The PDK used here is ASAP7 with modified .lib files: the timing, capacitance and power values were changed, while the .lef, .gds and wire RC files are unchanged. All results below are for the modified .lib, and differ from what the original PDK gives.

<file path="src/rtl/ldpc_cnu_pipe.sv">
// ldpc_cnu_pipe: five-stage min-sum check-node unit for the layered LDPC decoder.
// Stage 1 registers the beat. Stage 2 removes the old check message.
// Stage 3 finds min1/min2/idx/signs. Stage 4 applies the correction.
// Stage 5 adds the new check message back and emits the compressed Lr.
// One global enable stalls every stage while the output is held by the consumer.
module ldpc_cnu_pipe #(
   parameter  int D_WID = 8,
   parameter  int DEG   = 6,
   parameter  int IDX_W = 3,
   localparam int CLR_W = 2*(D_WID-1)+IDX_W+1+DEG
) (
   input  logic                 clk,
   input  logic                 reset_n,
   input  logic                 in_valid,
   output logic                 in_ready,
   input  logic                 first_iter,
   input  logic                 nms_mode,
   input  logic [D_WID-2:0]     offset,
   input  logic [DEG*D_WID-1:0] lq_in,
   input  logic [CLR_W-1:0]     clr_in,
   output logic                 out_valid,
   input  logic                 out_ready,
   output logic [DEG*D_WID-1:0] lq_out,
   output logic [CLR_W-1:0]     clr_out,
   output logic                 sat_flag
);

   localparam int MAG_W = D_WID-1;
   localparam int LQ_W  = DEG*D_WID;
   // Symmetric clamp limits; the most negative code is never produced.
   localparam logic signed [D_WID:0] POS_LIM = {2'b00, {(D_WID-1){1'b1}}};
   localparam logic signed [D_WID:0] NEG_LIM = -POS_LIM;

   // Returns {clamped_flag, clamped_value}.
   function automatic logic [D_WID:0] sat_clamp(input logic signed [D_WID:0] x);
      logic [D_WID:0] r;
      if (x > POS_LIM)
         r = {1'b1, POS_LIM[D_WID-1:0]};
      else if (x < NEG_LIM)
         r = {1'b1, NEG_LIM[D_WID-1:0]};
      else
         r = {1'b0, x[D_WID-1:0]};
      return r;
   endfunction

   // Signed Lr value of one position of a compressed check message.
   // An idx outside 0..DEG-1 never matches a position, so every lane takes min1.
   function automatic logic signed [D_WID:0] expand_lr(
      input logic [CLR_W-1:0] c,
      input logic [IDX_W-1:0] pos,
      input logic             sgn_i
   );
      logic [MAG_W-1:0]      mag;
      logic signed [D_WID:0] v;
      mag = (c[DEG+1 +: IDX_W] == pos) ? c[CLR_W-MAG_W-1 -: MAG_W] : c[CLR_W-1 -: MAG_W];
      v   = $signed({2'b00, mag});
      return (c[DEG] ^ sgn_i) ? -v : v;
   endfunction

   // Normalised (x0.75) or offset correction of one magnitude.
   function automatic logic [MAG_W-1:0] correct_mag(
      input logic [MAG_W-1:0] m,
      input logic             mode,
      input logic [MAG_W-1:0] off
   );
      logic [MAG_W-1:0] r;
      if (!mode)
         r = (m >> 1) + (m >> 2);
      else if (m > off)
         r = m - off;
      else
         r = '0;
      return r;
   endfunction

   logic en;

   // Stage 1 registers
   logic             v1_q, fi1_q, mode1_q;
   logic [MAG_W-1:0] off1_q;
   logic [LQ_W-1:0]  lq1_q;
   logic [CLR_W-1:0] clr1_q;
   // Stage 2 registers
   logic             v2_q, sat2_q, mode2_q;
   logic [MAG_W-1:0] off2_q;
   logic [LQ_W-1:0]  q2_d, q2_q;
   logic [DEG-1:0]   sat2_lane;
   // Stage 3 registers
   logic             v3_q, sat3_q, mode3_q, sgntot3_d, sgntot3_q;
   logic [MAG_W-1:0] off3_q, min1_3_d, min1_3_q, min2_3_d, min2_3_q;
   logic [IDX_W-1:0] idx3_d, idx3_q;
   logic [DEG-1:0]   sgn3_d, sgn3_q;
   logic [LQ_W-1:0]  q3_q;
   logic [MAG_W-1:0] mag3 [DEG];
   // Stage 4 registers
   logic             v4_q, sat4_q, sgntot4_q;
   logic [MAG_W-1:0] min1_4_q, min2_4_q;
   logic [IDX_W-1:0] idx4_q;
   logic [DEG-1:0]   sgn4_q;
   logic [LQ_W-1:0]  q4_q;
   // Stage 5 (output) registers
   logic             out_valid_q, sat_flag_q;
   logic [LQ_W-1:0]  lq5_d, lq_out_q;
   logic [CLR_W-1:0] clr5_d, clr_out_q;
   logic [DEG-1:0]   sat5_lane;

   // The whole pipe moves unless a valid output is being held back.
   assign en       = ~out_valid_q | out_ready;
   assign in_ready = en;

   // Stage 1: capture the accepted beat and its per-beat controls.
   always_ff @(posedge clk or negedge reset_n) begin
      if (!reset_n) begin
         v1_q    <= 1'b0;
         fi1_q   <= 1'b0;
         mode1_q <= 1'b0;
         off1_q  <= '0;
         lq1_q   <= '0;
         clr1_q  <= '0;
      end else if (en) begin
         v1_q    <= in_valid;
         fi1_q   <= first_iter;
         mode1_q <= nms_mode;
         off1_q  <= offset;
         lq1_q   <= lq_in;
         clr1_q  <= clr_in;
      end
   end

   // Stage 2 lanes: q = lq - old Lr (or lq alone on the first iteration), saturated.
   for (genvar gi = 0; gi < DEG; gi++) begin : g_s2
      logic signed [D_WID:0] ext, diff;
      logic [D_WID:0]        res;
      assign ext  = {lq1_q[(DEG-gi)*D_WID-1], lq1_q[(DEG-1-gi)*D_WID +: D_WID]};
      assign diff = fi1_q ? ext : ext - expand_lr(clr1_q, IDX_W'(gi), clr1_q[DEG-1-gi]);
      assign res  = sat_clamp(diff);
      assign q2_d[(DEG-1-gi)*D_WID +: D_WID] = res[D_WID-1:0];
      assign sat2_lane[gi] = res[D_WID];
   end

   // Stage 2: register the extrinsic values and their clamp flag.
   always_ff @(posedge clk or negedge reset_n) begin
      if (!reset_n) begin
         v2_q    <= 1'b0;
         sat2_q  <= 1'b0;
         mode2_q <= 1'b0;
         off2_q  <= '0;
         q2_q    <= '0;
      end else if (en) begin
         v2_q    <= v1_q;
         sat2_q  <= |sat2_lane;
         mode2_q <= mode1_q;
         off2_q  <= off1_q;
         q2_q    <= q2_d;
      end
   end

   // Stage 3 lanes: magnitude and sign; q is already clamped, so |q| fits MAG_W bits.
   for (genvar gi = 0; gi < DEG; gi++) begin : g_s3
      logic [D_WID-1:0] ql, ab;
      assign ql   = q2_q[(DEG-1-gi)*D_WID +: D_WID];
      assign ab   = ql[D_WID-1] ? (~ql + 1'b1) : ql;
      assign mag3[gi] = ab[MAG_W-1:0];
      assign sgn3_d[DEG-1-gi] = ql[D_WID-1];
   end

   // min1 chain: strict compare keeps the lowest index on ties.
   for (genvar gi = 0; gi < DEG; gi++) begin : g_min1
      logic [MAG_W-1:0] m;
      logic [IDX_W-1:0] id;
      if (gi == 0) begin : g_head
         assign m  = mag3[0];
         assign id = '0;
      end else begin : g_tail
         assign m  = (mag3[gi] < g_min1[gi-1].m) ? mag3[gi] : g_min1[gi-1].m;
         assign id = (mag3[gi] < g_min1[gi-1].m) ? IDX_W'(gi) : g_min1[gi-1].id;
      end
   end

   // min2 chain: smallest magnitude over every position except idx.
   for (genvar gi = 0; gi < DEG; gi++) begin : g_min2
      logic [MAG_W-1:0] m, prev;
      if (gi == 0) begin : g_head
         assign prev = '1;
      end else begin : g_tail
         assign prev = g_min2[gi-1].m;
      end
      assign m = ((IDX_W'(gi) != idx3_d) && (mag3[gi] < prev)) ? mag3[gi] : prev;
   end

   assign min1_3_d  = g_min1[DEG-1].m;
   assign idx3_d    = g_min1[DEG-1].id;
   assign min2_3_d  = g_min2[DEG-1].m;
   assign sgntot3_d = ^sgn3_d;

   // Stage 3: register the raw minima, index and signs.
   always_ff @(posedge clk or negedge reset_n) begin
      if (!reset_n) begin
         v3_q      <= 1'b0;
         sat3_q    <= 1'b0;
         mode3_q   <= 1'b0;
         off3_q    <= '0;
         q3_q      <= '0;
         min1_3_q  <= '0;
         min2_3_q  <= '0;
         idx3_q    <= '0;
         sgn3_q    <= '0;
         sgntot3_q <= 1'b0;
      end else if (en) begin
         v3_q      <= v2_q;
         sat3_q    <= sat2_q;
         mode3_q   <= mode2_q;
         off3_q    <= off2_q;
         q3_q      <= q2_q;
         min1_3_q  <= min1_3_d;
         min2_3_q  <= min2_3_d;
         idx3_q    <= idx3_d;
         sgn3_q    <= sgn3_d;
         sgntot3_q <= sgntot3_d;
      end
   end

   // Stage 4: correct both minima with the mode carried from stage 1.
   always_ff @(posedge clk or negedge reset_n) begin
      if (!reset_n) begin
         v4_q      <= 1'b0;
         sat4_q    <= 1'b0;
         q4_q      <= '0;
         min1_4_q  <= '0;
         min2_4_q  <= '0;
         idx4_q    <= '0;
         sgn4_q    <= '0;
         sgntot4_q <= 1'b0;
      end else if (en) begin
         v4_q      <= v3_q;
         sat4_q    <= sat3_q;
         q4_q      <= q3_q;
         min1_4_q  <= correct_mag(min1_3_q, mode3_q, off3_q);
         min2_4_q  <= correct_mag(min2_3_q, mode3_q, off3_q);
         idx4_q    <= idx3_q;
         sgn4_q    <= sgn3_q;
         sgntot4_q <= sgntot3_q;
      end
   end

   assign clr5_d = {min1_4_q, min2_4_q, idx4_q, sgntot4_q, sgn4_q};

   // Stage 5 lanes: new posterior = q + new Lr, saturated.
   for (genvar gi = 0; gi < DEG; gi++) begin : g_s5
      logic signed [D_WID:0] ext, sum;
      logic [D_WID:0]        res;
      assign ext = {q4_q[(DEG-gi)*D_WID-1], q4_q[(DEG-1-gi)*D_WID +: D_WID]};
      assign sum = ext + expand_lr(clr5_d, IDX_W'(gi), sgn4_q[DEG-1-gi]);
      assign res = sat_clamp(sum);
      assign lq5_d[(DEG-1-gi)*D_WID +: D_WID] = res[D_WID-1:0];
      assign sat5_lane[gi] = res[D_WID];
   end

   // Stage 5: output registers, held while the consumer stalls.
   always_ff @(posedge clk or negedge reset_n) begin
      if (!reset_n) begin
         out_valid_q <= 1'b0;
         lq_out_q    <= '0;
         clr_out_q   <= '0;
         sat_flag_q  <= 1'b0;
      end else if (en) begin
         out_valid_q <= v4_q;
         lq_out_q    <= lq5_d;
         clr_out_q   <= clr5_d;
         sat_flag_q  <= sat4_q | (|sat5_lane);
      end
   end

   assign out_valid = out_valid_q;
   assign lq_out    = lq_out_q;
   assign clr_out   = clr_out_q;
   assign sat_flag  = sat_flag_q;

endmodule

</file>
<file path="config.mk">
export PLATFORM = asap7
export DESIGN_NAME = ldpc_cnu_pipe
export DESIGN_NICKNAME = d
export VERILOG_FILES = /design/src/rtl/ldpc_cnu_pipe.sv
export SDC_FILE = /design/constraint.sdc
export NUM_CORES = 1
export LEC_CHECK = 0
export BC_NLDM_LIB_FILES = /design/modified/asap7sc7p5t_AO_RVT_FF_nldm_211120.lib /design/modified/asap7sc7p5t_INVBUF_RVT_FF_nldm_220122.lib /design/modified/asap7sc7p5t_OA_RVT_FF_nldm_211120.lib /design/modified/asap7sc7p5t_SIMPLE_RVT_FF_nldm_211120.lib /design/modified/asap7sc7p5t_SEQ_RVT_FF_nldm_220123.lib
export BUFFER_PORTS_ARGS = -buffer_cell BUFx3_ASAP7_75t_R
export CAP_MARGIN = 20
export CORE_MARGIN = 1
export CORE_UTILIZATION = 40
export CORNER = BC
export DETAILED_ROUTE_END_ITERATION = 7
export GPL_ROUTABILITY_DRIVEN = 0
export HOLD_SLACK_MARGIN = 15.0
export SYNTH_ARGS = -nofsm -noshare
export SYNTH_HDL_FRONTEND = slang
export SYNTH_SLANG_ARGS = --single-unit
</file>
<file path="constraint.sdc">
# times in ps, capacitances in fF
create_clock -name clk -period 2540 [get_ports clk]
set_input_delay 254 -clock clk [delete_from_list [all_inputs] [get_ports clk]]
set_output_delay 254 -clock clk [all_outputs]
set_load 1 [all_outputs]
</file>
<file path="asap7_excerpts/config.mk">
# Excerpt of asap7/config.mk
# A value set with ?= is a default, which the design's own settings replace.
export DONT_USE_CELLS          = *x1p*_ASAP7* *xp*_ASAP7*
export DONT_USE_CELLS          += SDF* ICG*
export MIN_ROUTING_LAYER       ?= M2
export MIN_CLK_ROUTING_LAYER   ?= M4
export MAX_ROUTING_LAYER       ?= M7
</file>
<file path="asap7_excerpts/tech.lef">
# Excerpt of asap7/lef/asap7_tech_1x_201209.lef
LAYER M2
  TYPE ROUTING ;
  DIRECTION HORIZONTAL ;
  WIDTH 0.018 ;
  PITCH 0.045 0.036 ;
END M2
LAYER M3
  TYPE ROUTING ;
  DIRECTION VERTICAL ;
  PITCH 0.036 ;
  WIDTH 0.018 ;
END M3
LAYER M4
  TYPE ROUTING ;
  DIRECTION HORIZONTAL ;
  PITCH 0.048 ;
  WIDTH 0.024 ;
END M4
LAYER M5
  TYPE ROUTING ;
  DIRECTION VERTICAL ;
  PITCH 0.048 ;
  WIDTH 0.024 ;
END M5
LAYER M6
  TYPE ROUTING ;
  DIRECTION HORIZONTAL ;
  PITCH 0.064 ;
  WIDTH 0.032 ;
END M6
LAYER M7
  TYPE ROUTING ;
  DIRECTION VERTICAL ;
  PITCH 0.064 ;
  WIDTH 0.032 ;
  TYPE ROUTING ;
  DIRECTION VERTICAL ;
END M7
# Excerpt of asap7/lef/asap7sc7p5t_28_R_1x_220121a.lef
SITE asap7sc7p5t
  CLASS CORE ;
  SIZE 0.054 BY 0.270 ;
END asap7sc7p5t
</file>
<file path="asap7_excerpts/setRC.tcl">
# Excerpt of asap7/setRC.tcl
# kohm/um and fF/um, for estimates until the routed wires are extracted.
set_layer_rc -layer M2 -resistance 4.62311E-02 -capacitance 1.84542E-01
set_layer_rc -layer M3 -resistance 3.63251E-02 -capacitance 1.53955E-01
set_layer_rc -layer M4 -resistance 2.03083E-02 -capacitance 1.89434E-01
set_layer_rc -layer M5 -resistance 1.93005E-02 -capacitance 1.71593E-01
set_layer_rc -layer M6 -resistance 1.18619E-02 -capacitance 1.76146E-01
set_layer_rc -layer M7 -resistance 1.25311E-02 -capacitance 1.47030E-01
set_wire_rc -signal -resistance 3.23151E-02 -capacitance 1.73323E-01
set_wire_rc -clock -resistance 5.13971E-02 -capacitance 1.44549E-01
</file>
<file path="asap7_excerpts/modified/cells.lib">
/* Modified .lib (not the original ASAP7 values) */
/* An excerpt, not the whole library; the values are the modified ones that the flow read. Cells:
   for some kinds of gate, the type with the most instances after synthesis (run 1). It also covers
   part of the worst setup path after layout (run 1). Some of that path's arcs have their delay
   table, with only the index points near the path's slews and loads. Where several tables fit an
   arc's edges, the slowest sets its delay; tables that set no delay on this path are left out.
   Further tables are examples, with their first few index points only. All files have the units and
   conditions of the first. Other cells, attributes and tables are omitted. */
/* /design/modified/asap7sc7p5t_AO_RVT_FF_nldm_211120.lib (modified) */
library (asap7sc7p5t_AO_RVT_FF_nldm_211120) {
  delay_model : table_lookup;
  capacitive_load_unit (1,ff);
  leakage_power_unit : "1pW";
  time_unit : "1ps";
  voltage_unit : "1V";
  input_threshold_pct_fall : 50;
  input_threshold_pct_rise : 50;
  nom_voltage : 0.77;
  output_threshold_pct_fall : 50;
  output_threshold_pct_rise : 50;
  slew_lower_threshold_pct_fall : 10;
  slew_lower_threshold_pct_rise : 10;
  slew_upper_threshold_pct_fall : 90;
  slew_upper_threshold_pct_rise : 90;
  lu_table_template (delay_template_7x7_x1) {
    variable_1 : input_net_transition;
    variable_2 : total_output_net_capacitance;
  }
  power_lut_template (power_template_7x7_x1) {
    variable_1 : input_transition_time;
    variable_2 : total_output_net_capacitance;
  }
  cell (AO21x1_ASAP7_75t_R) {
    area : 0.08748;
    leakage_power () {
      value : 109.08;
    }
    pin (Y) {
      direction : output;
      function : "(A1 * A2) + (B)";
      internal_power () {
        related_pin : "B";
        when : "(!A1 * !A2)";
        rise_power (power_template_7x7_x1) {
          index_1 ("5, 10, 20");
          index_2 ("0.72, 1.44");
          values ( \
            "0.115844, 0.121293", \
            "0.110281, 0.114766", \
            "0.107024, 0.111089" \
          );
        }
      }
    }
    pin (A1) {
      direction : input;
      capacitance : 0.620008;
      rise_capacitance : 0.620008;
      fall_capacitance : 0.611597;
    }
    pin (A2) {
      direction : input;
      capacitance : 0.634173;
      rise_capacitance : 0.634173;
      fall_capacitance : 0.634001;
    }
    pin (B) {
      direction : input;
      capacitance : 0.634463;
      rise_capacitance : 0.626818;
      fall_capacitance : 0.634463;
    }
  }
  cell (AO33x2_ASAP7_75t_R) {
    area : 0.1458;
    pin (Y) {
      direction : output;
      function : "(A1 * A2 * A3) + (B1 * B2 * B3)";
      timing () {
        related_pin : "B1";
        timing_sense : positive_unate;
        timing_type : combinational;
        when : "(A1 * A2 * !A3 * B2 * B3)";
        cell_fall (delay_template_7x7_x1) {
          index_1 ("10, 20");
          index_2 ("1.44, 2.88");
          values ( \
            "25.3357, 27.9702", \
            "27.8619, 30.4922" \
          );
        }
      }
    }
    pin (A1) {
      direction : input;
      capacitance : 0.545852;
      rise_capacitance : 0.540959;
      fall_capacitance : 0.545852;
    }
    pin (A2) {
      direction : input;
      capacitance : 0.48147;
      rise_capacitance : 0.48147;
      fall_capacitance : 0.478782;
    }
    pin (A3) {
      direction : input;
      capacitance : 0.514887;
      rise_capacitance : 0.514887;
      fall_capacitance : 0.511435;
    }
    pin (B1) {
      direction : input;
      capacitance : 0.579361;
      rise_capacitance : 0.578952;
      fall_capacitance : 0.579361;
    }
    pin (B2) {
      direction : input;
      capacitance : 0.521092;
      rise_capacitance : 0.521092;
      fall_capacitance : 0.514242;
    }
    pin (B3) {
      direction : input;
      capacitance : 0.542474;
      rise_capacitance : 0.542474;
      fall_capacitance : 0.534776;
    }
  }
  cell (AOI221x1_ASAP7_75t_R) {
    area : 0.20412;
    pin (Y) {
      direction : output;
      function : "(!A1 * !B1 * !C) + (!A1 * !B2 * !C) + (!A2 * !B1 * !C) + (!A2 * !B2 * !C)";
      timing () {
        related_pin : "C";
        timing_sense : negative_unate;
        timing_type : combinational;
        when : "(A1 * !A2 * B1 * !B2)";
        cell_rise (delay_template_7x7_x1) {
          index_1 ("10, 20");
          index_2 ("0.72, 1.44, 2.88");
          values ( \
            "9.26054, 11.7689, 16.6935", \
            "11.5313, 14.3638, 19.2773" \
          );
        }
      }
    }
    pin (A1) {
      direction : input;
      capacitance : 0.975663;
      rise_capacitance : 0.958602;
      fall_capacitance : 0.975663;
    }
    pin (A2) {
      direction : input;
      capacitance : 0.929709;
      rise_capacitance : 0.919729;
      fall_capacitance : 0.929709;
    }
    pin (B1) {
      direction : input;
      capacitance : 0.978058;
      rise_capacitance : 0.962469;
      fall_capacitance : 0.978058;
    }
    pin (B2) {
      direction : input;
      capacitance : 0.937198;
      rise_capacitance : 0.927948;
      fall_capacitance : 0.937198;
    }
    pin (C) {
      direction : input;
      capacitance : 0.953341;
      rise_capacitance : 0.953341;
      fall_capacitance : 0.952166;
    }
  }
}
/* /design/modified/asap7sc7p5t_INVBUF_RVT_FF_nldm_220122.lib (modified) */
library (asap7sc7p5t_INVBUF_RVT_FF_nldm_211120) {
  lu_table_template (delay_template_7x7_x1) {
    variable_1 : input_net_transition;
    variable_2 : total_output_net_capacitance;
  }
  cell (BUFx2_ASAP7_75t_R) {
    area : 0.0729;
    leakage_power () {
      value : 120.9;
    }
    pin (Y) {
      direction : output;
      function : "A";
      timing () {
        related_pin : "A";
        timing_sense : positive_unate;
        timing_type : combinational;
        cell_rise (delay_template_7x7_x1) {
          index_1 ("5, 10");
          index_2 ("1.44, 2.88");
          values ( \
            "13.4747, 15.9031", \
            "15.0938, 17.516" \
          );
        }
      }
    }
    pin (A) {
      direction : input;
      capacitance : 0.779007;
      rise_capacitance : 0.779007;
      fall_capacitance : 0.778553;
    }
  }
  cell (INVx1_ASAP7_75t_R) {
    area : 0.04374;
    leakage_power () {
      value : 38.4871;
    }
    pin (Y) {
      direction : output;
      function : "!A";
      timing () {
        related_pin : "A";
        timing_sense : negative_unate;
        timing_type : combinational;
        cell_rise (delay_template_7x7_x1) {
          index_1 ("5, 10, 20");
          index_2 ("0.72, 1.44");
          values ( \
            "3.75808, 5.18704", \
            "4.82754, 6.40386", \
            "6.34103, 8.43486" \
          );
        }
      }
    }
    pin (A) {
      direction : input;
      capacitance : 0.936691;
      rise_capacitance : 0.936639;
      fall_capacitance : 0.936691;
    }
  }
}
/* /design/modified/asap7sc7p5t_OA_RVT_FF_nldm_211120.lib (modified) */
library (asap7sc7p5t_OA_RVT_FF_nldm_211120) {
  lu_table_template (delay_template_7x7_x1) {
    variable_1 : input_net_transition;
    variable_2 : total_output_net_capacitance;
  }
  power_lut_template (power_template_7x7_x1) {
    variable_1 : input_transition_time;
    variable_2 : total_output_net_capacitance;
  }
  cell (OA211x2_ASAP7_75t_R) {
    area : 0.11664;
    pin (Y) {
      direction : output;
      function : "(A1 * B * C) + (A2 * B * C)";
      timing () {
        related_pin : "B";
        timing_sense : positive_unate;
        timing_type : combinational;
        when : "(A1 * A2 * C)";
        cell_fall (delay_template_7x7_x1) {
          index_1 ("10, 20, 40");
          index_2 ("1.44, 2.88");
          values ( \
            "22.5382, 24.925", \
            "25.1342, 27.5244", \
            "30.9111, 33.2745" \
          );
        }
      }
    }
    pin (A1) {
      direction : input;
      capacitance : 0.606106;
      rise_capacitance : 0.601036;
      fall_capacitance : 0.606106;
    }
    pin (A2) {
      direction : input;
      capacitance : 0.638869;
      rise_capacitance : 0.638475;
      fall_capacitance : 0.638869;
    }
    pin (B) {
      direction : input;
      capacitance : 0.489459;
      rise_capacitance : 0.489459;
      fall_capacitance : 0.481926;
    }
    pin (C) {
      direction : input;
      capacitance : 0.500932;
      rise_capacitance : 0.500932;
      fall_capacitance : 0.491839;
    }
  }
  cell (OA21x2_ASAP7_75t_R) {
    area : 0.10206;
    leakage_power () {
      value : 129.048;
    }
    pin (Y) {
      direction : output;
      function : "(A1 * B) + (A2 * B)";
      internal_power () {
        related_pin : "B";
        when : "(!A1 * A2)";
        rise_power (power_template_7x7_x1) {
          index_1 ("5, 10, 20");
          index_2 ("1.44, 2.88");
          values ( \
            "0.172458, 0.180439", \
            "0.167772, 0.175223", \
            "0.163994, 0.169326" \
          );
        }
      }
    }
    pin (A1) {
      direction : input;
      capacitance : 0.69256;
      rise_capacitance : 0.683334;
      fall_capacitance : 0.69256;
    }
    pin (A2) {
      direction : input;
      capacitance : 0.726309;
      rise_capacitance : 0.726309;
      fall_capacitance : 0.726232;
    }
    pin (B) {
      direction : input;
      capacitance : 0.71268;
      rise_capacitance : 0.71268;
      fall_capacitance : 0.704762;
    }
  }
}
/* /design/modified/asap7sc7p5t_SIMPLE_RVT_FF_nldm_211120.lib (modified) */
library (asap7sc7p5t_SIMPLE_RVT_FF_nldm_250407) {
  lu_table_template (delay_template_7x7) {
    variable_1 : input_net_transition;
    variable_2 : total_output_net_capacitance;
  }
  cell (AND2x2_ASAP7_75t_R) {
    area : 0.08748;
    cell_leakage_power : 170.898;
    leakage_power () {
      value : 170.898;
    }
    pin (Y) {
      direction : output;
      function : "(A * B)";
    }
    pin (A) {
      direction : input;
      capacitance : 0.672977;
      rise_capacitance : 0.672977;
      fall_capacitance : 0.659541;
    }
    pin (B) {
      direction : input;
      capacitance : 0.686643;
      rise_capacitance : 0.685605;
      fall_capacitance : 0.686643;
    }
  }
  cell (AND5x2_ASAP7_75t_R) {
    area : 0.2916;
    pin (Y) {
      direction : output;
      function : "(A * B * C * D * E)";
      timing () {
        related_pin : "A";
        timing_sense : positive_unate;
        timing_type : combinational;
        cell_fall (delay_template_7x7) {
          index_1 ("10, 20");
          index_2 ("5.76, 11.52, 23.04, 46.08");
          values ( \
            "22.1772, 29.1923, 42.7992, 69.827", \
            "25.4741, 32.5158, 46.1061, 73.1874" \
          );
        }
      }
    }
    pin (A) {
      direction : input;
      capacitance : 1.29309;
      rise_capacitance : 1.2891;
      fall_capacitance : 1.29309;
    }
    pin (B) {
      direction : input;
      capacitance : 1.23593;
      rise_capacitance : 1.23593;
      fall_capacitance : 1.19903;
    }
    pin (C) {
      direction : input;
      capacitance : 1.27376;
      rise_capacitance : 1.27376;
      fall_capacitance : 1.23654;
    }
    pin (D) {
      direction : input;
      capacitance : 1.23414;
      rise_capacitance : 1.23414;
      fall_capacitance : 1.19268;
    }
    pin (E) {
      direction : input;
      capacitance : 1.22019;
      rise_capacitance : 1.22019;
      fall_capacitance : 1.17869;
    }
  }
  cell (FAx1_ASAP7_75t_R) {
    area : 0.20412;
    cell_leakage_power : 155.61;
    leakage_power () {
      value : 155.61;
    }
    pin (CON) {
      direction : output;
      function : "(!A * !B) + (!A * !CI) + (!B * !CI)";
      timing () {
        related_pin : "A";
        timing_sense : negative_unate;
        timing_type : combinational;
        cell_rise (delay_template_7x7) {
          index_1 ("5, 10");
          index_2 ("0.72, 1.44, 2.88");
          values ( \
            "10.8155, 13.726, 19.4831", \
            "11.8583, 14.7786, 20.5528" \
          );
        }
      }
    }
    pin (SN) {
      direction : output;
      function : "(A * B * !CI) + (A * !B * CI) + (!A * B * CI) + (!A * !B * !CI)";
    }
    pin (A) {
      direction : input;
      capacitance : 2.34977;
      rise_capacitance : 2.34977;
      fall_capacitance : 2.34761;
    }
    pin (B) {
      direction : input;
      capacitance : 2.57828;
      rise_capacitance : 2.57452;
      fall_capacitance : 2.57828;
    }
    pin (CI) {
      direction : input;
      capacitance : 1.89898;
      rise_capacitance : 1.8964;
      fall_capacitance : 1.89898;
    }
  }
  cell (NAND2x1_ASAP7_75t_R) {
    area : 0.08748;
    cell_leakage_power : 72.2926;
    leakage_power () {
      value : 72.2926;
    }
    pin (Y) {
      direction : output;
      function : "(!A) + (!B)";
      timing () {
        related_pin : "A";
        timing_sense : negative_unate;
        timing_type : combinational;
        cell_rise (delay_template_7x7) {
          index_1 ("5, 10, 20");
          index_2 ("0.72, 1.44, 2.88");
          values ( \
            "4.34277, 5.46403, 7.64361", \
            "5.26063, 6.38859, 8.58301", \
            "6.88481, 8.2269, 10.5078" \
          );
        }
      }
    }
    pin (A) {
      direction : input;
      capacitance : 1.0574;
      rise_capacitance : 1.0574;
      fall_capacitance : 1.0244;
    }
    pin (B) {
      direction : input;
      capacitance : 1.05894;
      rise_capacitance : 1.05736;
      fall_capacitance : 1.05894;
    }
  }
  cell (NOR2x1_ASAP7_75t_R) {
    area : 0.08748;
    cell_leakage_power : 54.5888;
    leakage_power () {
      value : 54.5888;
    }
    pin (Y) {
      direction : output;
      function : "(!A * !B)";
      timing () {
        related_pin : "A";
        timing_sense : negative_unate;
        timing_type : combinational;
        cell_rise (delay_template_7x7) {
          index_1 ("5, 10, 20");
          index_2 ("0.72, 1.44, 2.88");
          values ( \
            "6.72714, 8.60009, 12.2633", \
            "7.93548, 9.86821, 13.5498", \
            "9.49221, 11.7966, 15.8874" \
          );
        }
      }
    }
    pin (A) {
      direction : input;
      capacitance : 1.37269;
      rise_capacitance : 1.32647;
      fall_capacitance : 1.37269;
    }
    pin (B) {
      direction : input;
      capacitance : 1.39128;
      rise_capacitance : 1.39128;
      fall_capacitance : 1.38881;
    }
  }
  cell (OR3x1_ASAP7_75t_R) {
    area : 0.08748;
    cell_leakage_power : 86.64;
    leakage_power () {
      value : 86.64;
    }
    pin (Y) {
      direction : output;
      function : "(A) + (B) + (C)";
    }
    pin (A) {
      direction : input;
      capacitance : 0.934784;
      rise_capacitance : 0.934784;
      fall_capacitance : 0.933028;
    }
    pin (B) {
      direction : input;
      capacitance : 0.876857;
      rise_capacitance : 0.860088;
      fall_capacitance : 0.876857;
    }
    pin (C) {
      direction : input;
      capacitance : 0.924163;
      rise_capacitance : 0.905423;
      fall_capacitance : 0.924163;
    }
  }
  cell (OR3x2_ASAP7_75t_R) {
    area : 0.10206;
    pin (Y) {
      direction : output;
      function : "(A) + (B) + (C)";
      timing () {
        related_pin : "B";
        timing_sense : positive_unate;
        timing_type : combinational;
        cell_fall (delay_template_7x7) {
          index_1 ("10, 20");
          index_2 ("2.88, 5.76");
          values ( \
            "27.8852, 32.607", \
            "30.1221, 34.8466" \
          );
        }
      }
    }
    pin (A) {
      direction : input;
      capacitance : 0.936037;
      rise_capacitance : 0.936037;
      fall_capacitance : 0.934556;
    }
    pin (B) {
      direction : input;
      capacitance : 0.876782;
      rise_capacitance : 0.859848;
      fall_capacitance : 0.876782;
    }
    pin (C) {
      direction : input;
      capacitance : 0.920073;
      rise_capacitance : 0.901426;
      fall_capacitance : 0.920073;
    }
  }
  cell (TIEHIx1_ASAP7_75t_R) {
    area : 0.04374;
    cell_leakage_power : 1.46159;
    leakage_power () {
      value : 1.46159;
    }
    pin (H) {
      direction : output;
      function : "1";
    }
  }
  cell (XNOR2x2_ASAP7_75t_R) {
    area : 0.16038;
    cell_leakage_power : 267.051;
    leakage_power () {
      value : 267.051;
    }
    pin (Y) {
      direction : output;
      function : "(A * B) + (!A * !B)";
      timing () {
        related_pin : "A";
        timing_sense : non_unate;
        timing_type : combinational;
        cell_rise (delay_template_7x7) {
          index_1 ("5, 10, 20");
          index_2 ("1.44, 2.88, 5.76");
          values ( \
            "13.2706, 14.7217, 17.327", \
            "14.01, 15.4646, 18.0673", \
            "15.3043, 16.757, 19.3664" \
          );
        }
      }
    }
    pin (A) {
      direction : input;
      capacitance : 1.41773;
      rise_capacitance : 1.40934;
      fall_capacitance : 1.41773;
    }
    pin (B) {
      direction : input;
      capacitance : 1.32879;
      rise_capacitance : 1.32879;
      fall_capacitance : 1.20286;
    }
  }
}
/* /design/modified/asap7sc7p5t_SEQ_RVT_FF_nldm_220123.lib (modified) */
library (asap7sc7p5t_SEQ_RVT_FF_nldm_220123) {
  lu_table_template (delay_template_7x7) {
    variable_1 : input_net_transition;
    variable_2 : total_output_net_capacitance;
  }
  power_lut_template (passive_power_template_7x1) {
    variable_1 : input_transition_time;
  }
  cell (DFFASRHQNx1_ASAP7_75t_R) {
    area : 0.37908;
    leakage_power () {
      value : 299.353;
    }
    pin (QN) {
      direction : output;
      function : "IQN";
      timing () {
        related_pin : "CLK";
        timing_sense : non_unate;
        timing_type : rising_edge;
        cell_fall (delay_template_7x7) {
          index_1 ("10, 20");
          index_2 ("5.76, 11.52");
          values ( \
            "37.6512, 47.7491", \
            "39.4745, 49.5706" \
          );
        }
      }
    }
    pin (CLK) {
      direction : input;
      capacitance : 0.644035;
      rise_capacitance : 0.644035;
      fall_capacitance : 0.643786;
      internal_power () {
        when : "(!D * !RESETN * !SETN * !QN)";
        rise_power (passive_power_template_7x1) {
          index_1 ("5, 10, 20");
          values ( \
            "0.277635, 0.273618, 0.269727" \
          );
        }
      }
    }
    pin (D) {
      direction : input;
      capacitance : 0.797989;
      rise_capacitance : 0.797989;
      fall_capacitance : 0.794254;
    }
    pin (RESETN) {
      direction : input;
      capacitance : 1.02772;
      rise_capacitance : 1.02772;
      fall_capacitance : 1.02439;
    }
    pin (SETN) {
      direction : input;
      capacitance : 1.49051;
      rise_capacitance : 1.4875;
      fall_capacitance : 1.49051;
    }
    ff (IQN,IQNN) {
      clear : "!SETN";
      clocked_on : "CLK";
      next_state : "!D";
      preset : "!RESETN";
    }
  }
}
</file>
(results with the modified .lib)
# Use of the excerpt's cells after synthesis (run 1)
# synth_cell_usage
cell	count	total_area_um2
DFFASRHQNx1	358	135.711
AO21x1	343	30.006
INVx1	265	11.591
AND2x2	245	21.433
OA21x2	211	21.535
NAND2x1	167	14.609
NOR2x1	149	13.035
XNOR2x2	132	21.170
BUFx2	121	8.821
FAx1	88	17.963
OR3x1	67	5.861
OA211x2	66	7.698
AOI221x1	13	2.654
OR3x2	2	0.204
AND5x2	1	0.292
AO33x2	1	0.146
TIEHIx1	1	0.044
other types (35)	578	72.740
total	2808	385.510

# Cell delays on the worst setup path of the routed design (run 1)
# Extracted parasitics: loads include the wires, and delays are computed at the effective capacitance, not at the whole load.
# layout_path_start
kind	reg-to-reg
launch_clock_arrival_ps	81.9
# layout_arcs
cell	pins	edges	wire_delay_in_ps	input_slew_ps	load_cap_fF	arc_delay_ps	out_arrival_ps
DFFASRHQNx1	CLK->QN	rise->fall	0.0	18.7	10.99	47.7	129.6
AND4x2	A->Y	fall->fall	1.3	45.0	2.35	23.1	154.0
OR3x2	C->Y	fall->fall	0.3	10.1	4.83	31.3	185.7
OA211x2	C->Y	fall->fall	0.2	20.1	2.59	28.3	214.2
OR3x2	B->Y	fall->fall	0.3	11.9	4.22	30.2	244.6
OA31x2	A2->Y	fall->fall	0.7	18.6	4.97	20.9	266.2
AOI21x1	A2->Y	fall->rise	0.5	16.3	7.89	25.2	291.9
OA211x2	A1->Y	rise->rise	0.4	46.5	0.64	22.7	315.0
AO32x1	A1->Y	rise->rise	0.0	7.0	2.06	19.1	334.2
AOI211x1	A2->Y	rise->fall	0.1	16.0	4.32	26.2	360.5
OR3x1	C->Y	fall->fall	0.4	43.4	2.76	31.7	392.6
AO32x1	A3->Y	fall->fall	0.2	19.5	2.00	26.0	418.8
[16 not listed]	--	--	--	--	--	--	--
AO32x1	A3->Y	fall->fall	0.5	24.5	1.69	26.2	925.5
AO33x2	B1->Y	fall->fall	0.2	12.1	0.98	25.0	950.7
OA222x2	A1->Y	fall->fall	0.1	8.8	5.30	22.9	973.7
OR4x1	C->Y	fall->fall	0.5	17.0	2.99	34.8	1009.0
AO32x1	A2->Y	fall->fall	0.3	21.9	1.50	23.7	1033.0
AND5x2	A->Y	fall->fall	0.2	11.2	11.69	29.4	1062.6
OR4x1	C->Y	fall->fall	0.6	35.0	1.43	32.7	1096.0
OA211x2	B->Y	fall->fall	0.1	14.6	2.03	24.6	1120.7
OR5x1	B->Y	fall->fall	0.1	10.6	1.02	30.0	1150.9
AO211x2	A2->Y	fall->fall	0.1	13.1	7.86	24.5	1175.4
AND5x1	E->Y	fall->fall	1.1	22.4	1.12	24.1	1200.6
AOI221x1	C->Y	fall->rise	0.1	11.0	0.98	10.4	1211.1
# layout_capture
t_arrival_ps	1211.2
t_required_ps	2609.8
path_slack_ps	1398.6

(results with the modified .lib)
==> summary.md, run 1 <==
| Metric | Value |
|---|---|
| Status | `complete, no violations` |
| Hold crit path type | `reg -> reg` |
| Antenna-violating nets left | `0` |
| Port Buffers | `159` |
| MaxCap Viol Count | `0` |
| GR Overflow Total | `0` |
| Clk root buf | `BUFx8` |
| Routed len/inst | `2.57 µm` |
| Synth Register Bits | `358` |
| Startpoint types | `flip-flop` |
| Synthesized area per cell | `0.137 µm²` |
| Chip width | `33.0 µm` |
| Minimum hold slack | `18.2 ps` |
| Vias in the first global route | `23200` |
| Overall die height | `33.0 µm` |
| Final period utilization | `0.449` |
| Post-CTS Resized | `0` |
| Setup violators final | `0` |
| Number of antenna diodes | `0` |
| CTS tree | `built` |
| Initial core utilization | `0.404` |
| Critical path arrival | `1211 ps` |
| Max Slew Vio Count | `0` |
| RSZ-0062 raised after global routing | `false` |
| Worst EP required | `2610 ps` |
| Final WL | `9040 µm` |
| Largest net degree at the start of global routing | `111` |
| CP most frequent cell | `OA211x2` |
| Final hold viol count | `0` |
| Number of buffers on the longest clock path | `3` |
| Ratio of cells with drive above 1 in the final layout | `0.326` |
| Clk slew on worst S/H paths | `19 ps` |
| Final Critical Period | `1141 ps` |
| # placed instances | `3487` |
| FP Rows | `114` |
| Most frequent cells in the layout | `DFFASRHQNx1, TIEHIx1, AO21x1` |
| Worst slew pin tran | `288 ps` |
| Vias | `26500` |
| Final setup TNS | `0 ps` |
| Synth warn | `1` |
| Fmax | `876 MHz` |
| HPWL Detailed | `6960 µm` |
| First-pass DRT Iterations | `4` |
| Critical Path Fanout Max | `23` |
| Total GRT Usage | `0.0980` |
| Skew final | `13.9 ps` |
| Vias per cell | `7.52` |
| Core area | `954 µm²` |
| Post-CTS setup buffers | `0` |
| Later-pin clock latency in the skew report | `85 ps` |
| Die area | `1090 µm²` |
| Post-synthesis sequential area ratio | `0.352` |
| Drt initial violations | `617` |
| Syn Std Cell Area | `386 µm²` |
| Rel. slew slack | `0.0992` |
| Critical Path Sink Type | `flip-flop` |
| CTS buffer count | `19` |
| Post-route DRC | `0` |
| Area Growth Syn to Fin | `9.83%` |
| Nets@finish | `3397` |
| CP max stage delay | `48 ps` |
| Ys flop type | `DFFASRHQNx1` |
| IO Pins | `160` |
| Post-synthesis async set-or-reset flop share | `1.00` |
| Fin cells | `3521` |
| CTS sink cnt | `358` |
| Slowest CP cell | `DFFASRHQNx1` |
| Worst setup path category | `reg -> reg` |
| First-pass GRT wire length | `13500 µm` |
| CTS Hold Bufs | `0` |
| Yosys cell types | `52` |
| Post-Synthesis Cells | `2808` |
| Depth of the CTS H-tree | `1` |
Yosys cell counts, types with 30 or more instances:
master / count / area (µm²)
AO21x1: 343 / 30.0
AOI21x1: 150 / 17.5
NOR2x1: 149 / 13.0
DFFASRHQNx1: 358 / 136
BUFx2: 121 / 8.82
AND3x1: 62 / 5.42
OR3x1: 67 / 5.86
OA21x2: 211 / 21.5
AND2x2: 245 / 21.4
INVx1: 265 / 11.6
OA211x2: 66 / 7.70
OAI21x1: 30 / 3.50
NAND2x1: 167 / 14.6
XNOR2x2: 132 / 21.2
XOR2x2: 63 / 10.1
FAx1: 88 / 18.0
OR2x2: 54 / 4.72
path summary, 6_finish.rpt:
| path | from | cells past startpoint | slack, ps | endpoint |
|---|---|---|---|---|
| min in group asynchronous | reset_n | 1 | 180 | q3_q[10] |
| worst min-delay path | q3_q[20] | 1 | 18 | q4_q[20] |
| max in group asynchronous | reset_n | 3 | 2126 | q3_q[26] |
| worst max-delay path | q2_q[32] | 39 | 1399 | min2_3_q[1] |
| worst min register to register | q3_q[20] | 1 | 18 | q4_q[20] |
| worst max register to register | q2_q[32] | 39 | 1399 | min2_3_q[1] |
layer usage:
| layer | share of wire | GRT usage | wire (µm) |
|---|---|---|---|
| M2 | 0.40 | 0.234 | 3580 |
| M3 | 0.51 | 0.209 | 4610 |
| M4 | 0.070 | 0.0188 | 634 |
| M5 | 0.023 | 0.0133 | 204 |
| M6 | 0 | 0 | 0 |
| M7 | 0 | 0 | 0 |
through the flow:
stage	cell area, µm²	worst slack, ps	utilization
CTS	423	1417	0.443
floorplan	401	1517	-
detailed placement	415	1423	0.435
global placement	415	1430	0.435
finish	423	1399	0.444
global route	423	1373	0.444
final cells by class:
type / instances / area (µm²)
sequential: 358 / 136
fill: 4920 / 531
multi-input combinational: 2048 / 228
timing repair buffer: 174 / 16.6
clock buffer: 26 / 7.26
inverter: 265 / 11.6
tie: 358 / 15.7
clock inverter: 6 / 0.714
tap: 286 / 8.34
critical path: cells and delay by family (launching register included):
family | cells | cell delay [ps]
compound gates | 27 | 703
simple gates | 12 | 359
flops | 1 | 48
state kept, by name (all words and copies together), names as in the netlist, 24 cells and up:
register,flops
clr1_q,24
clr_out,24
lq1_q,48
lq_out,48
q2_q,48
q3_q,42
q4_q,42
logic make-up after synthesis:
| family | Yosys count | share of synthesized area |
|---|---|---|
| AOI/OAI and AO/OA | 916 | 0.261 |
| other | 1 | 0.000113 |
| DFF | 358 | 0.352 |
| adders and majority gates | 110 | 0.0541 |
| and+or+nand+nor | 827 | 0.194 |
| buffers and inverters | 401 | 0.0578 |
| xor gates and xnor gates | 195 | 0.0811 |
Power of run 1 is not shown: default switching activity piles up to over one toggle a cycle in this logic, so the estimate is an artifact.
==> inputs of run 2 (changes only) <==
--- a/config.mk
+++ b/config.mk
@@ -5,6 +5,7 @@
 export SDC_FILE = /design/constraint.sdc
 export NUM_CORES = 1
 export LEC_CHECK = 0
+export ABC_AREA = 1
 export BC_NLDM_LIB_FILES = /design/modified/asap7sc7p5t_AO_RVT_FF_nldm_211120.lib /design/modified/asap7sc7p5t_INVBUF_RVT_FF_nldm_220122.lib /design/modified/asap7sc7p5t_OA_RVT_FF_nldm_211120.lib /design/modified/asap7sc7p5t_SIMPLE_RVT_FF_nldm_211120.lib /design/modified/asap7sc7p5t_SEQ_RVT_FF_nldm_220123.lib
 export BUFFER_PORTS_ARGS = -buffer_cell BUFx3_ASAP7_75t_R
 export CAP_MARGIN = 20
==> constraint.sdc (replaced) <==
# times in ps, capacitances in fF
create_clock -name clk -period 1161 [get_ports clk]
set_input_delay 116.1 -clock clk [delete_from_list [all_inputs] [get_ports clk]]
set_output_delay 116.1 -clock clk [all_outputs]
set_load 1 [all_outputs]
(results with the modified .lib)
==> run 2 against run 1 <==
  * The flow now finishes with violations (max-slew violations)
  * Die area rose by 6.7%
  * Sequential share of layout area fell by 1.9 points
  * First-iteration DRC count rose by 14%
  * Clock skew fell by 4.5 ps
  * Core utilization fell by 0.27 points
  * Clock-buffer cell count fell by 3
  * Critical path type unchanged
  * Highest routed layer is now M7
==> summary.md, run 2 <==
| Metric | Value |
|---|---|
| Worst setup path start | `q2_q[40] (was q2_q[32])` |
| CP max stage delay | `50 ps (was 48 ps)` |
| Clk slew on worst S/H paths | `20 ps (was 19 ps)` |
| Synth top area share | `0.329 (was 0.352)` |
| Count leader, synth | `NAND2x1 (was DFFASRHQNx1)` |
| Final period utilization | `0.827 (was 0.449)` |
| RSZ-0062 raised after global routing | `false (unchanged)` |
| Ys flop type | `DFFASRHQNx1 (unchanged)` |
| Post-CTS setup buffers | `0 (unchanged)` |
| Startpoint types | `flip-flop (unchanged)` |
| CTS buffer count | `19 (unchanged)` |
| Initial core utilization | `0.404 (about the same)` |
| Vias | `27100 (was 26500)` |
| Worst setup path endpoint | `min2_3_q[6] (was min2_3_q[1])` |
| Yosys cell types | `42 (was 52)` |
| Worst reg2reg startpoint | `q2_q[40] (was q2_q[32])` |
| FP Rows | `118 (was 114)` |
| IO Pins | `160 (unchanged)` |
| Later-pin clock latency in the skew report | `82 ps (was 85 ps)` |
| Number of buffers on the longest clock path | `3 (unchanged)` |
| Post-route DRC | `0 (unchanged)` |
| Final setup TNS | `0 ps (unchanged)` |
| Setup violators final | `0 (unchanged)` |
| R2R Setup Slk | `201 ps (was 1399 ps)` |
| Vias in the first global route | `24400 (was 23200)` |
| Critical path arrival | `1028 ps (was 1211 ps)` |
| Most frequent cells in the layout | `NAND2x1, INVx1, DFFASRHQNx1, TIEHIx1, AO21x1 (was DFFASRHQNx1, TIEHIx1, AO21x1)` |
| Final hold viol count | `0 (unchanged)` |
| Syn Std Cell Area | `413 µm² (was 386 µm²)` |
| Chip width | `34.1 µm (was 33.0 µm)` |
| GR Overflow Total | `0 (unchanged)` |
| Drt initial violations | `703 (was 617)` |
| Post-DP Area | `441 µm² (was 415 µm²)` |
| Max Slew Vio Count | `37 (was 0)` |
| Area Growth Syn to Fin | `9.19% (was 9.83%)` |
| Final WL | `8800 µm (was 9040 µm)` |
| Slowest CP cell | `DFFASRHQNx1 (unchanged)` |
| Critical Path Fanout Max | `13 (was 23)` |
| Failing checks | `max-slew violations` |
| Vias per cell | `6.90 (was 7.52)` |
| Die area | `1160 µm² (was 1090 µm²)` |
| Post-synthesis sequential area ratio | `0.329 (was 0.352)` |
| Worst slew pin tran | `333 ps (was 288 ps)` |
| Fmax | `1040 MHz (was 876 MHz)` |
| Post-CTS Resized | `0 (unchanged)` |
| Post-synthesis async set-or-reset flop share | `1.00 (unchanged)` |
| Status | `finished, violations left (was complete, no violations)` |
| Fillers | `5376 (was 4920)` |
| Number of antenna diodes | `0 (unchanged)` |
| CTS sink cnt | `358 (unchanged)` |
| CTS Hold Bufs | `0 (unchanged)` |
| Overall die height | `34.1 µm (was 33.0 µm)` |
| Synth Register Bits | `358 (unchanged)` |
| First-pass DRT Iterations | `6 (was 4)` |
| Post-synth top cells | `NAND2x1, INVx1, DFFASRHQNx1 (was DFFASRHQNx1, AO21x1, INVx1)` |
| Critical Path Sink Type | `flip-flop (unchanged)` |
| Nets@finish | `3786 (was 3397)` |
| Critical path's top delay family | `simple AND/OR/NAND/NOR gates (was compound AO/OA/AOI/OAI gates)` |
| Total GRT Usage | `0.0902 (was 0.0980)` |
| Clk root buf | `BUFx8 (unchanged)` |
| Routed len/inst | `2.24 µm (was 2.57 µm)` |
| Post-Synthesis Cells | `3196 (was 2808)` |
| Hold crit path type | `reg -> reg (unchanged)` |
| RR Endpoint | `min2_3_q[6] (was min2_3_q[1])` |
| Synth area leaders | `DFFASRHQNx1, NAND2x1, NAND3x1 (was DFFASRHQNx1, AO21x1, OA21x2)` |
| Worst EP required | `1229 ps (was 2610 ps)` |
| Skew final | `9.41 ps (was 13.9 ps)` |
| Rel. slew slack | `-0.0409 (was 0.0992)` |
| Beginning of the worst hold path | `v4_q (was q3_q[20])` |
| Ratio of cells with drive above 1 in the final layout | `0.198 (was 0.326)` |
| Port Buffers | `159 (unchanged)` |
| CP most frequent cell | `NAND2x1 (was OA211x2)` |
| MaxCap Viol Count | `0 (unchanged)` |
| Worst setup path category | `reg -> reg (unchanged)` |
| Final Instance Area | `451 µm² (was 423 µm²)` |
| Synth warn | `1 (unchanged)` |
| Largest net degree at the start of global routing | `114 (was 111)` |
| Final Critical Period | `960 ps (was 1141 ps)` |
| Depth of the CTS H-tree | `1 (unchanged)` |
| Buf+Inv Stages, Crit Path | `13 (was 0)` |
| Core area | `1020 µm² (was 954 µm²)` |
| Commonest non-fill, non-tap cell in the layout | `NAND2x1` |
| HPWL Detailed | `6890 µm (was 6960 µm)` |
| Worst reg2reg path depth | `80 (was 39)` |
| Antenna-violating nets left | `0 (unchanged)` |
| First-pass GRT wire length | `13500 µm (about the same)` |
| Area leader, netlist | `DFFASRHQNx1 (unchanged)` |
| Synthesized area per cell | `0.129 µm² (was 0.137 µm²)` |
| Layout Utilization | `0.441 (was 0.444)` |
| CP Depth | `80 (was 39)` |
| CTS tree | `built (unchanged)` |
[run 2: cell types whose count changed after synthesis, sizes merged, moves of 65 or more]
cell,before,now
NAND3,3,219
XNOR2,132,56
AOI21,150,24
AO21,344,278
OR3,69,4
INV,265,542
AND2,245,20
NAND2,168,735
[run 2: worst min-delay path by stage]
| stage | end | slack [ps] | cells after the start |
|---|---|---|---|
| 2_1_floorplan | out_valid | 23 | 1 |
| 3_3_place_gp | idx3_q[2] | 26 | 1 |
| 3_5_place_dp | idx3_q[2] | 27 | 1 |
| 4_1_cts | out_valid | 21 | 1 |
| 5_1_grt | out_valid | 23 | 1 |
| 6_report | out_valid | 24 | 1 |
[run 2: layout make-up]
class | instances | area [µm²] | share of cell area
Multi-Input combinational cell | 2155 | 241 | 0.534
Sequential cell | 358 | 136 | 0.301
Inverter | 542 | 24.2 | 0.0537
Timing Repair Buffer | 179 | 17.2 | 0.0382
Tie cell | 358 | 15.7 | 0.0347
Tap cell | 296 | 8.63 | 0.0191
Clock buffer | 23 | 6.94 | 0.0154
Clock inverter | 11 | 1.65 | 0.00365
[run 2: logic make-up (layout without fill, tap and decap cells)]
| family | Yosys count | in the layout | share of synthesized area |
|---|---|---|---|
| DFF | 358 | 358 | 0.329 |
| buffers and inverters | 682 | 755 | 0.0881 |
| AOI/OAI and AO/OA | 691 | 691 | 0.173 |
| adders and majority gates | 89 | 89 | 0.0438 |
| xor gates and xnor gates | 155 | 155 | 0.0602 |
| other | 1 | 358 | 0.000106 |
| and+or+nand+nor | 1220 | 1220 | 0.306 |
[run 2: worst reg2reg max path, delay by kind of cell (launching register included)]
kind                      cells  stage delay (ps)
DFF                           1               50
buffers and inverters        13              100
xor gates and xnor gates      1               15
AOI/OAI and AO/OA             6              178
and+or+nand+nor              60              603
[run 2: per-stage QoR]
| step | hold WS (ps) | std cells | setup WS, ps |
|---|---|---|---|
| 3_3_place_gp | 26.3 | 3882 | 221 |
| 5_1_grt | 23.4 | 3922 | 169 |
| 2_1_floorplan | 23.2 | 3553 | 340 |
| 3_5_place_dp | 26.6 | 3886 | 226 |
| 6_report | 23.5 | 3922 | 201 |
| 4_1_cts | 21.2 | 3920 | 221 |
[run 2: metal layers]
metal,vias up,track usage,wire length (µm)
M2,15500,0.224,3670
M3,1052,0.189,4410
M7,-,0,2
M6,2,0,0
M1,10400,-,-
M5,2,0.0104,160
M4,105,0.0154,557
Power of run 2 is left out for the same reason.
